File: src/rtl/ed_pkg.sv
// Shared edge-class codes, the class type and the default threshold
// for the 3x3 stream edge classifier.
package ed_pkg;

    typedef logic [1:0] ed_class_t;

    localparam ed_class_t ED_NONE = 2'd0;
    localparam ed_class_t ED_VH   = 2'd1;
    localparam ed_class_t ED_DIAG = 2'd2;

    localparam int unsigned ED_THRESHOLD_DEFAULT = 32'd80;

    // Diagonal wins over vertical/horizontal; code 3 is unreachable.
    function automatic ed_class_t ed_classify(input logic diag, input logic vh);
        ed_class_t cls;
        if (diag) begin
            cls = ED_DIAG;
        end else if (vh) begin
            cls = ED_VH;
        end else begin
            cls = ED_NONE;
        end
        return cls;
    endfunction

endpackage

File: src/rtl/ed_absdiff.sv
// Unsigned absolute difference of two DATA_W-bit values; the result
// always fits in DATA_W bits.
module ed_absdiff #(
    parameter int unsigned DATA_W = 8
) (
    input  logic [DATA_W-1:0] a,
    input  logic [DATA_W-1:0] b,
    output logic [DATA_W-1:0] d
);

    // Subtract the smaller operand from the larger one.
    always_comb begin
        if (a >= b) begin
            d = a - b;
        end else begin
            d = b - a;
        end
    end

endmodule

File: src/rtl/ed_stream_classifier.sv
// Two-stage valid/ready 3x3 edge classifier with frame-aligned threshold
// updates and saturating per-frame diagonal / vertical-horizontal counts.
module ed_stream_classifier
    import ed_pkg::*;
#(
    parameter int unsigned DATA_W    = 8,
    parameter int unsigned THRESHOLD = ED_THRESHOLD_DEFAULT,
    parameter int unsigned CNT_W     = 20
) (
    input  logic              clk,
    input  logic              rst,
    input  logic              in_valid,
    output logic              in_ready,
    input  logic              in_last,
    input  logic [DATA_W-1:0] p1,
    input  logic [DATA_W-1:0] p2,
    input  logic [DATA_W-1:0] p3,
    input  logic [DATA_W-1:0] p4,
    input  logic [DATA_W-1:0] p6,
    input  logic [DATA_W-1:0] p7,
    input  logic [DATA_W-1:0] p8,
    input  logic [DATA_W-1:0] p9,
    input  logic [DATA_W-1:0] thr_in,
    input  logic              thr_we,
    output logic              out_valid,
    input  logic              out_ready,
    output logic [1:0]        ed_out,
    output logic [DATA_W-1:0] grad_max,
    output logic              out_last,
    output logic              stat_valid,
    output logic [CNT_W-1:0]  stat_diag,
    output logic [CNT_W-1:0]  stat_vh
);

    localparam logic [DATA_W-1:0] THR_RST = DATA_W'(THRESHOLD);
    localparam logic [CNT_W-1:0]  CNT_MAX = {CNT_W{1'b1}};
    localparam logic [CNT_W-1:0]  CNT_ONE = {{(CNT_W-1){1'b0}}, 1'b1};
    localparam logic [CNT_W-1:0]  CNT_ZERO = {CNT_W{1'b0}};

    logic              en_s;
    logic              accept_s;
    logic              hs_s;
    logic [DATA_W-1:0] d1_s, d2_s, dh_s, dv_s;

    logic              s1_valid_r, s1_last_r;
    logic [DATA_W-1:0] s1_d1_r, s1_d2_r, s1_dh_r, s1_dv_r, s1_thr_r;

    logic              diag_s, vh_s;
    ed_class_t         class_s;
    logic [DATA_W-1:0] max_a_s, max_b_s, grad_s;

    logic              out_valid_r, out_last_r;
    ed_class_t         ed_r;
    logic [DATA_W-1:0] grad_r;

    logic [DATA_W-1:0] shadow_thr_r, active_thr_r;

    logic [CNT_W-1:0]  live_diag_r, live_vh_r, diag_next_s, vh_next_s;
    logic              stat_valid_r;
    logic [CNT_W-1:0]  stat_diag_r, stat_vh_r;

    assign en_s     = !out_valid_r || out_ready;
    assign accept_s = in_valid && en_s;
    assign hs_s     = out_valid_r && out_ready;

    ed_absdiff #(.DATA_W(DATA_W)) u_abs_d1 (.a(p1), .b(p9), .d(d1_s));
    ed_absdiff #(.DATA_W(DATA_W)) u_abs_d2 (.a(p3), .b(p7), .d(d2_s));
    ed_absdiff #(.DATA_W(DATA_W)) u_abs_dh (.a(p4), .b(p6), .d(dh_s));
    ed_absdiff #(.DATA_W(DATA_W)) u_abs_dv (.a(p2), .b(p8), .d(dv_s));

    // Shadow takes every write; active follows it only when a frame's last
    // beat is accepted, so the threshold never changes inside a frame.
    always_ff @(posedge clk) begin
        if (rst) begin
            shadow_thr_r <= THR_RST;
            active_thr_r <= THR_RST;
        end else begin
            if (thr_we) begin
                shadow_thr_r <= thr_in;
            end
            if (accept_s && in_last) begin
                active_thr_r <= thr_we ? thr_in : shadow_thr_r;
            end
        end
    end

    // Stage 1: register the four gradients with the threshold in force.
    always_ff @(posedge clk) begin
        if (rst) begin
            s1_valid_r <= 1'b0;
            s1_last_r  <= 1'b0;
            s1_d1_r    <= '0;
            s1_d2_r    <= '0;
            s1_dh_r    <= '0;
            s1_dv_r    <= '0;
            s1_thr_r   <= THR_RST;
        end else if (en_s) begin
            s1_valid_r <= in_valid;
            s1_last_r  <= in_last;
            s1_d1_r    <= d1_s;
            s1_d2_r    <= d2_s;
            s1_dh_r    <= dh_s;
            s1_dv_r    <= dv_s;
            s1_thr_r   <= active_thr_r;
        end
    end

    // Stage 2 combinational classification and maximum gradient.
    always_comb begin
        diag_s  = (s1_d1_r >= s1_thr_r) || (s1_d2_r >= s1_thr_r);
        vh_s    = (s1_dh_r >= s1_thr_r) || (s1_dv_r >= s1_thr_r);
        class_s = ed_classify(diag_s, vh_s);
        max_a_s = (s1_d1_r >= s1_d2_r) ? s1_d1_r : s1_d2_r;
        max_b_s = (s1_dh_r >= s1_dv_r) ? s1_dh_r : s1_dv_r;
        grad_s  = (max_a_s >= max_b_s) ? max_a_s : max_b_s;
    end

    // Stage 2 output registers; they hold while downstream stalls.
    always_ff @(posedge clk) begin
        if (rst) begin
            out_valid_r <= 1'b0;
            out_last_r  <= 1'b0;
            ed_r        <= ED_NONE;
            grad_r      <= '0;
        end else if (en_s) begin
            out_valid_r <= s1_valid_r;
            out_last_r  <= s1_last_r;
            ed_r        <= class_s;
            grad_r      <= grad_s;
        end
    end

    // Saturating next values of the live counters for this handshake.
    always_comb begin
        diag_next_s = live_diag_r;
        vh_next_s   = live_vh_r;
        if (hs_s && (ed_r == ED_DIAG) && (live_diag_r != CNT_MAX)) begin
            diag_next_s = live_diag_r + CNT_ONE;
        end else begin
            diag_next_s = live_diag_r;
        end
        if (hs_s && (ed_r == ED_VH) && (live_vh_r != CNT_MAX)) begin
            vh_next_s = live_vh_r + CNT_ONE;
        end else begin
            vh_next_s = live_vh_r;
        end
    end

    // Frame statistics: publish on the last beat's handshake, then restart.
    always_ff @(posedge clk) begin
        if (rst) begin
            live_diag_r  <= CNT_ZERO;
            live_vh_r    <= CNT_ZERO;
            stat_valid_r <= 1'b0;
            stat_diag_r  <= CNT_ZERO;
            stat_vh_r    <= CNT_ZERO;
        end else if (hs_s && out_last_r) begin
            live_diag_r  <= CNT_ZERO;
            live_vh_r    <= CNT_ZERO;
            stat_valid_r <= 1'b1;
            stat_diag_r  <= diag_next_s;
            stat_vh_r    <= vh_next_s;
        end else begin
            live_diag_r  <= diag_next_s;
            live_vh_r    <= vh_next_s;
            stat_valid_r <= 1'b0;
        end
    end

    assign in_ready   = en_s;
    assign out_valid  = out_valid_r;
    assign ed_out     = ed_r;
    assign grad_max   = grad_r;
    assign out_last   = out_last_r;
    assign stat_valid = stat_valid_r;
    assign stat_diag  = stat_diag_r;
    assign stat_vh    = stat_vh_r;

endmodule

File: config.mk
export PLATFORM = asap7
export DESIGN_NAME = ed_stream_classifier
export DESIGN_NICKNAME = d
export VERILOG_FILES = /design/src/rtl/ed_pkg.sv /design/src/rtl/ed_absdiff.sv /design/src/rtl/ed_stream_classifier.sv
export SDC_FILE = /design/constraint.sdc
export NUM_CORES = 1
export LEC_CHECK = 0
export ABC_CLOCK_PERIOD_IN_PS = 320
export BUFFER_PORTS_ARGS = -buffer_cell BUFx4_ASAP7_75t_R
export CORE_UTILIZATION = 54
export CORNER = BC
export CTS_CLUSTER_DIAMETER = 5
export DETAILED_ROUTE_END_ITERATION = 6
export PLACE_DENSITY = 0.79
export SETUP_SLACK_MARGIN = 2.0
export SLEW_MARGIN = 40
export SYNTH_ARGS = -nofsm -noshare
export SYNTH_HDL_FRONTEND = slang
export SYNTH_SLANG_ARGS = --single-unit
File: constraint.sdc
# times in ps, capacitances in fF
create_clock -name clk -period 320 [get_ports clk]
set_input_delay 64 -clock clk [delete_from_list [all_inputs] [get_ports clk]]
set_output_delay 64 -clock clk [all_outputs]
set_load 2 [all_outputs]
==> metrics.md, run 1 <==
| Metric | Value |
|---|---|
| Run status | complete, no violations |
| Mean Syn Cell Area | 0.127 µm² |
| Place WS | 7.58 ps |
| Hold-critical path depth | 2 |
| Die H | 18.4 µm |
| Initial Utilization | 0.548 |
| Post-Synthesis Net Count | 1219 |
| Reg2Reg Depth | 11 |
| Antenna cells | 0 |
| CP Capture Type | register |
| Total negative setup slack | 0 ps |
| Final Skew | 4.11 ps |
| Clock power share | 0.305 |
| Yosys warning count | 1 |
| Peak supply drop | 12.9 mV |
| Area Overhead vs Synth | 15.7% |
| Root buf cell | BUFx4 |
| Crit path time final | 307 ps |
| FF-to-FF End | grad_max[0] |
| Core box area | 264 µm² |
| CTS tree | built |
| Hold wc startpoint | rst |
| Detailed-route DRC error count | 0 |
| Hold WC Path Type | in -> reg |
| Sequential area share after synthesis | 0.304 |
| Post-CTS setup buffer count | 0 |
| Max Cap Viol | 0 |
| First-pass GRT wire length | 4.28 mm |
| Total clock buffers created by CTS | 17 |
| Row count | 60 |
| Unique cell type count in the Yosys netlist | 41 |
| Req. time, crit path | 373 ps |
| Crit Path Class | reg -> reg |
| Final Power | 2570 µW |
| P_sw | 822 µW |
| R2R Path Start | s1_d1_r[7] |
| Die Width | 18.4 µm |
| CTS Hold Bufs | 0 |
| Worst-path clk slew | 13 ps |
| Rel. slew slack | 0.550 |
| Tightest Pin Transition | 144 ps |
| Dpl hpwl | 2.01 mm |
| Setup Viol. Count Final | 0 |
| Post-route ant nets | 0 |
| Largest net degree at the start of global routing | 66 |
| Bufs on Longest Clock Path | 2 |
| DP Area | 161 µm² |
| RSZ-0062 raised after global routing | false |
| WL final | 2.55 mm |
| Final Instance Area | 168 µm² |
| Synthesized area | 145 µm² |
| Initial DRC Count | 180 |
| Fraction of layout cells with a size suffix above 1 | 0.470 |
| Via count | 10100 |
| DR WL/cell | 1.81 µm |
| Pint | 1750 µW |
| PwrDens | 15300 nW/µm² |
| Switching power share of the total | 0.320 |
| Crit Path Max Fanout | 9 |
| Leakage | 0.112 µW |
| Routed vias/inst | 7.17 |
| Die area | 338 µm² |
| Port buffer count | 131 |
| Final setup margin | 12.5 ps |
| Mapped Cells | 1141 |
| Final non-filler cell total | 1408 |
| RD Place Congestion | 0.577 |
| Sequential share of power | 0.323 |
| Fin. max-slew vios | 0 |
| First-pass DRT Iterations | 6 |
| Hold path endpoint | grad_max[7] |
| Arrival time worst endpoint | 360 ps |
| GRT Total Usage | 0.0925 |
| I/O pin count | 132 |
| Clock latency on the worst-skew pair | 63 ps |
| Final Hold Viols | 0 |
| FF+latch count, synth | 151 |
| Clock sinks | 151 |
| Worst R2R Setup Slack | 13 ps |
| Comb power frac | 0.371 |
| H-tree depth | 4 |
| Startpoint Class | register |
| Period utilisation layout | 0.961 |
| Post-CTS sizing | 0 |
| Placed insts | 1376 |
| Vias in the first global route | 9484 |
| Congestion Overflow GR | 0 |
| Peak Freq | 3250 MHz |
| Nets | 1353 |
cells by family (layout without fill, tap and decap cells):
| family | Yosys count | after routing | synth area share |
|---|---|---|---|
| xor gates and xnor gates | 82 | 82 | 0.0909 |
| adders and majority gates | 45 | 45 | 0.0408 |
| DFF | 151 | 151 | 0.304 |
| and+or+nand+nor | 345 | 345 | 0.216 |
| buffers and inverters | 193 | 340 | 0.0677 |
| AOI/OAI and AO/OA | 325 | 325 | 0.280 |
layout by cell type, fill, tap and decap left out, types with 4 or more instances in the layout:
cell type and n:
AND2x2 96, AND3x1 24, AND4x1 6, AO21x1 60, AO221x1 7, AO22x1 46
AO31x2 14, AO32x1 7, AOI211x1 18, AOI21x1 18, AOI221x1 4, BUFx10 16
BUFx3 25, BUFx4 132, DFFHQNx1 151, INVx1 150, INVx5 4, MAJx2 45
NAND2x1 81, NOR2x1 44, NOR3x1 7, OA211x2 60, OA21x2 61, OA31x2 7
OAI21x1 8, OAI22x1 4, OR2x2 37, OR3x1 28, OR4x1 10, OR5x1 5
XNOR2x2 48, XOR2x2 33
worst max-delay path, stage by stage, from the launching register on:
cell      delay [ps]
DFFHQNx1          52
AND2x4            21
OA21x2            19
AND3x1            20
AOI21x1           19
OAI21x1           25
AO221x1           32
AOI221x1          23
BUFx3             25
OR3x2             26
AOI21x1           10
OA31x2            21
cell usage after synthesis:
| master | n | area [µm²] |
|---|---|---|
| OAI22x1 | 4 | 0.583 |
| OR2x2 | 37 | 3.24 |
| AO211x2 | 2 | 0.467 |
| AND3x1 | 24 | 2.10 |
| OR3x1 | 28 | 2.45 |
| OA222x2 | 3 | 0.525 |
| NAND2x1 | 81 | 7.09 |
| XNOR2x2 | 48 | 7.70 |
| BUFx4f | 1 | 0.117 |
| AO221x2 | 1 | 0.160 |
| AO31x2 | 14 | 3.27 |
| OA31x2 | 7 | 1.53 |
| OR5x1 | 5 | 0.583 |
| AO221x1 | 7 | 1.02 |
| OR3x2 | 2 | 0.204 |
| AO32x1 | 7 | 0.816 |
| AOI21x1 | 18 | 2.10 |
| OA211x2 | 60 | 7.00 |
| NOR2x2 | 1 | 0.146 |
| XNOR2x1 | 1 | 0.175 |
| INVx1 | 150 | 6.56 |
| BUFx6f | 1 | 0.146 |
| AO22x1 | 46 | 6.04 |
| AO21x1 | 60 | 5.25 |
| AND2x4 | 1 | 0.146 |
| NOR3x1 | 7 | 1.12 |
| AND2x2 | 96 | 8.40 |
| OA21x2 | 61 | 6.23 |
| BUFx2 | 41 | 2.99 |
| AND4x1 | 6 | 0.612 |
| AOI22x1 | 2 | 0.292 |
| MAJx2 | 45 | 5.90 |
| XOR2x2 | 33 | 5.29 |
| AOI221x1 | 4 | 0.816 |
| NOR2x1 | 45 | 3.94 |
| AOI211x1 | 18 | 3.15 |
| OA22x2 | 3 | 0.437 |
| OR4x1 | 10 | 1.02 |
| OAI21x1 | 8 | 0.933 |
| NAND3x1 | 2 | 0.321 |
| DFFHQNx1 | 151 | 44.0 |
cell type report:
class	instances	area, µm²
clock inverters	10	1.76
multi-input cells	797	91.1
flip-flops and latches	151	44.0
fillers	1350	96.5
clock buffers	22	4.87
well taps	120	3.50
inverters	150	6.56
repair buffers	158	15.8
how the worst max path moves through the flow:
| stage | from | end | slack, ps |
|---|---|---|---|
| after CTS | s1_d1_r[7] | grad_max[0] | 17 |
| after global placement | out_ready | stat_diag[18] | 9 |
| final | s1_d1_r[7] | grad_max[0] | 13 |
| after detailed placement | out_ready | stat_diag[18] | 8 |
| after global routing | s1_d1_r[7] | grad_max[0] | 4 |
| after floorplan | s1_dv_r[7] | grad_max[3] | 5 |
power by group through the flow:
stage / Sequential [µW] / Clock (µW) / Combinational [µW]
2_1_floorplan: 847 / 0 / 800
3_3_place_gp: 853 / 0 / 946
3_5_place_dp: 854 / 0 / 953
4_1_cts: 831 / 789 / 955
5_1_grt: 834 / 811 / 996
6_report: 831 / 785 / 955
metrics by stage:
stage          hold slack [ps]   util
2_1_floorplan             34.4      -
3_3_place_gp              35.2  0.610
3_5_place_dp              35.6  0.610
4_1_cts                   26.1  0.635
5_1_grt                   25.3  0.635
6_report                  26.0  0.635
metal layers:
| layer | wire length, µm | up-vias | GRT usage |
|---|---|---|---|
| M1 | - | 4190 | - |
| M2 | 1060 | 5370 | 0.221 |
| M3 | 1210 | 450 | 0.181 |
| M4 | 184 | 88 | 0.0230 |
| M5 | 90 | 0 | 0.0273 |
| M6 | 0 | 0 | 0 |
| M7 | 0 | - | 0 |
flip-flops by register name, indices dropped and copies added (netlist names):
register / cells
stat_diag: 20
grad_max: 8
active_thr_r: 8
s1_d1_r: 8
s1_dv_r: 8
stat_vh: 20
s1_valid_r: 1
shadow_thr_r: 8
stat_valid: 1
s1_dh_r: 8
live_vh_r: 20
s1_thr_r: 8
out_last: 1
s1_d2_r: 8
live_diag_r: 20
ed_out: 2
out_valid: 1
s1_last_r: 1
(Power assumes the default switching activity.)
==> run 2: changes to the inputs <==
--- a/config.mk
+++ b/config.mk
@@ -5,6 +5,7 @@
 export SDC_FILE = /design/constraint.sdc
 export NUM_CORES = 1
 export LEC_CHECK = 0
+export ABC_AREA = 1
 export ABC_CLOCK_PERIOD_IN_PS = 320
 export BUFFER_PORTS_ARGS = -buffer_cell BUFx4_ASAP7_75t_R
 export CORE_UTILIZATION = 54
==> run 2 against run 1 <==
First-iteration DRC count shrank 17%. Flip-flop and latch count is the same. Critical endpoint is now grad_max[3]. Worst setup slack lost 1.6 ps. Total power grew 2.8%. Largest cell class unchanged.
==> metrics.md, run 2 <==
| Metric | Value |
|---|---|
| Run status | complete, no violations |
| Final Power | 2640 µW |
| Startpoint Class | register |
| Ys async rst share | 0 |
| Mean Syn Cell Area | 0.115 µm² |
| Post-Synthesis Net Count | 1408 |
| FF-to-FF End | grad_max[3] |
| Crit Path Class | reg -> reg |
| GRT Total Usage | 0.0930 |
| Commonest non-fill, non-tap cells in the layout | INVx1 (234), NAND2x1 (151), DFFHQNx1 (149) |
| Die H | 18.8 µm |
| Post-synthesis simple-gate area fraction | 0.272 |
| Most common cell in the synthesized netlist | INVx1 |
| Rel. slew slack | 0.578 |
| Dpl hpwl | 2.12 mm |
| R2R Path Start | s1_d1_r[6] |
| Congestion Overflow GR | 0 |
| DP Area | 168 µm² |
| Hold WC Path Type | in -> reg |
| Nets | 1535 |
| Crit Path Max Fanout | 10 |
| WL final | 2.66 mm |
| Peak Freq | 3230 MHz |
| Initial Utilization | 0.545 |
| Synthesized area | 153 µm² |
| Area Overhead vs Synth | 15.0% |
| Final core utilization | 0.626 |
| Mapped Cells | 1330 |
| Complex-gate fraction of the synthesized area | 0.270 |
| Max Cap Viol | 0 |
| Port buffer count | 131 |
| Reg2Reg Depth | 14 |
| Unique cell type count in the Yosys netlist | 41 |
| I/O pin count | 132 |
| Sequential area share after synthesis | 0.287 |
| Crit path time final | 309 ps |
| Row count | 62 |
| Clock sinks | 151 |
| Fraction of layout cells with a size suffix above 1 | 0.320 |
| DR WL/cell | 1.67 µm |
| Core box area | 281 µm² |
| CTS Hold Bufs | 0 |
| Worst-path clk slew | 13 ps |
| Root buf cell | BUFx4 |
| Tightest Pin Transition | 135 ps |
| Bufs on Longest Clock Path | 2 |
| Worst R2R Setup Slack | 11 ps |
| Largest net degree at the start of global routing | 59 |
| Peak supply drop | 5.78 mV |
| Fin. max-slew vios | 0 |
| Adder-Cell Fraction of Synth Area | 0.00171 |
| First-pass DRT Iterations | 3 |
| Detailed-route DRC error count | 0 |
| Via count | 10500 |
| Die Width | 18.8 µm |
| H-tree depth | 4 |
| CTS tree | built |
| Arrival time worst endpoint | 361 ps |
| Setup Viol. Count Final | 0 |
| Yosys warning count | 1 |
| Final Hold Viols | 0 |
| Clock latency on the worst-skew pair | 63 ps |
| Die area | 355 µm² |
| Hold path endpoint | s1_valid_r |
| Commonest non-fill, non-tap cell in the layout | INVx1 |
| FF+latch count, synth | 151 |
| RSZ-0062 raised after global routing | false |
| Antenna cells | 0 |
| Post-CTS setup buffer count | 0 |
| RD Place Congestion | 0.576 |
| Synth top area share | 0.287 |
| Ys flop type | DFFHQNx1 |
| Leakage | 0.113 µW |
| Yosys top cell by area | DFFHQNx1 |
| Hold wc startpoint | in_valid |
| Period utilisation layout | 0.966 |
| PwrDens | 15000 nW/µm² |
| Total clock buffers created by CTS | 17 |
| Post-route ant nets | 0 |
| Routed vias/inst | 6.58 |
| Final Instance Area | 176 µm² |
| Vias in the first global route | 10200 |
| Total negative setup slack | 0 ps |
| Final Skew | 4.52 ps |
| Most frequent cells after synthesis | INVx1 (234), DFFHQNx1 (151), NAND2x1 (151) |
| Largest family of logic cells by synthesized area | simple AND/OR/NAND/NOR gates |
| Post-synthesis xor/xnor area fraction | 0.0695 |
| Final non-filler cell total | 1594 |
| CP Capture Type | register |
| Req. time, crit path | 372 ps |
| Hold-critical path depth | 2 |
| Largest cells by area after synthesis | DFFHQNx1 (29%), NAND2x1 (8.6%), NOR2x1 (7.9%) |
| First-pass GRT wire length | 4.47 mm |
| Placed insts | 1562 |
| Initial DRC Count | 150 |
==> run 2: cell type report <==
type / instances / area (µm²)
clock buffers: 24 / 6.02
clock inverters: 8 / 1.72
fillers: 1436 / 105
inverters: 242 / 10.9
multi-input cells: 887 / 93.9
flip-flops and latches: 151 / 44.1
well taps: 124 / 3.62
repair buffers: 158 / 15.8
==> run 2: kinds of logic (layout without fill, tap and decap cells) <==
logic type               count (synthesis)  in the layout
AND/OR/NAND/NOR                        450            450
AO/OA/AOI/OAI                          369            369
buffers and inverters                  292            432
flip-flops                             151            151
XOR/XNOR                                66             66
adder cells (fa/ha/maj)                  2              2
==> run 2: worst max-delay path by stage <==
stage / start / endpoint / cells after the start
3_3_place_gp: p3[2] / s1_d2_r[3] / 14
5_1_grt: s1_d1_r[6] / grad_max[5] / 14
4_1_cts: s1_d2_r[6] / grad_max[3] / 14
6_report: s1_d1_r[6] / grad_max[3] / 14
2_1_floorplan: p3[2] / s1_d2_r[3] / 13
3_5_place_dp: p3[2] / s1_d2_r[3] / 14
==> run 2: per-layer routing <==
layer  vias to the layer above  part of all wire  routed length, µm  GRT usage
M1                        4471                 -                  -          -
M2                        5537              0.39               1050      0.205
M3                         417              0.50               1340      0.195
M4                          70             0.078                208     0.0300
M5                           0             0.024                 63     0.0206
M6                           0                 0                  0          0
M7                           -                 0                  0          0
==> run 2: report_power, final <==
part	leakage [µW]	switching, µW	internal, µW
Clock	0.00667	325	565
Sequential	0.0246	51.5	782
Combinational	0.0821	505	415
Total	0.113	882	1760
==> run 2: what timing repair did <==
action,in CTS,in global routing
setup endpoints to repair,0,4
resized for setup,0,2
hold endpoints to repair,0,0
==> run 2: through the flow <==
stage                     setup WS [ps]  hold WS [ps]
after global placement             13.0          36.0
after detailed placement           8.01          36.1
final                              10.9          23.4
after floorplan                    31.8          35.0
after CTS                          12.9          21.5
after global routing               2.88          19.7
==> run 2: critical path: stages, from the launching register on <==
cell	delay, ps
DFFHQNx1	59
XOR2x2	35
NOR2x1	12
AOI21x1	10
BUFx3	26
INVx6	13
OAI21x1	12
NAND2x1	14
AND2x2	20
OAI21x1	12
NOR2x1	13
AOI21x1	21
BUFx3	25
AOI21x1	10
AOI21x1	11
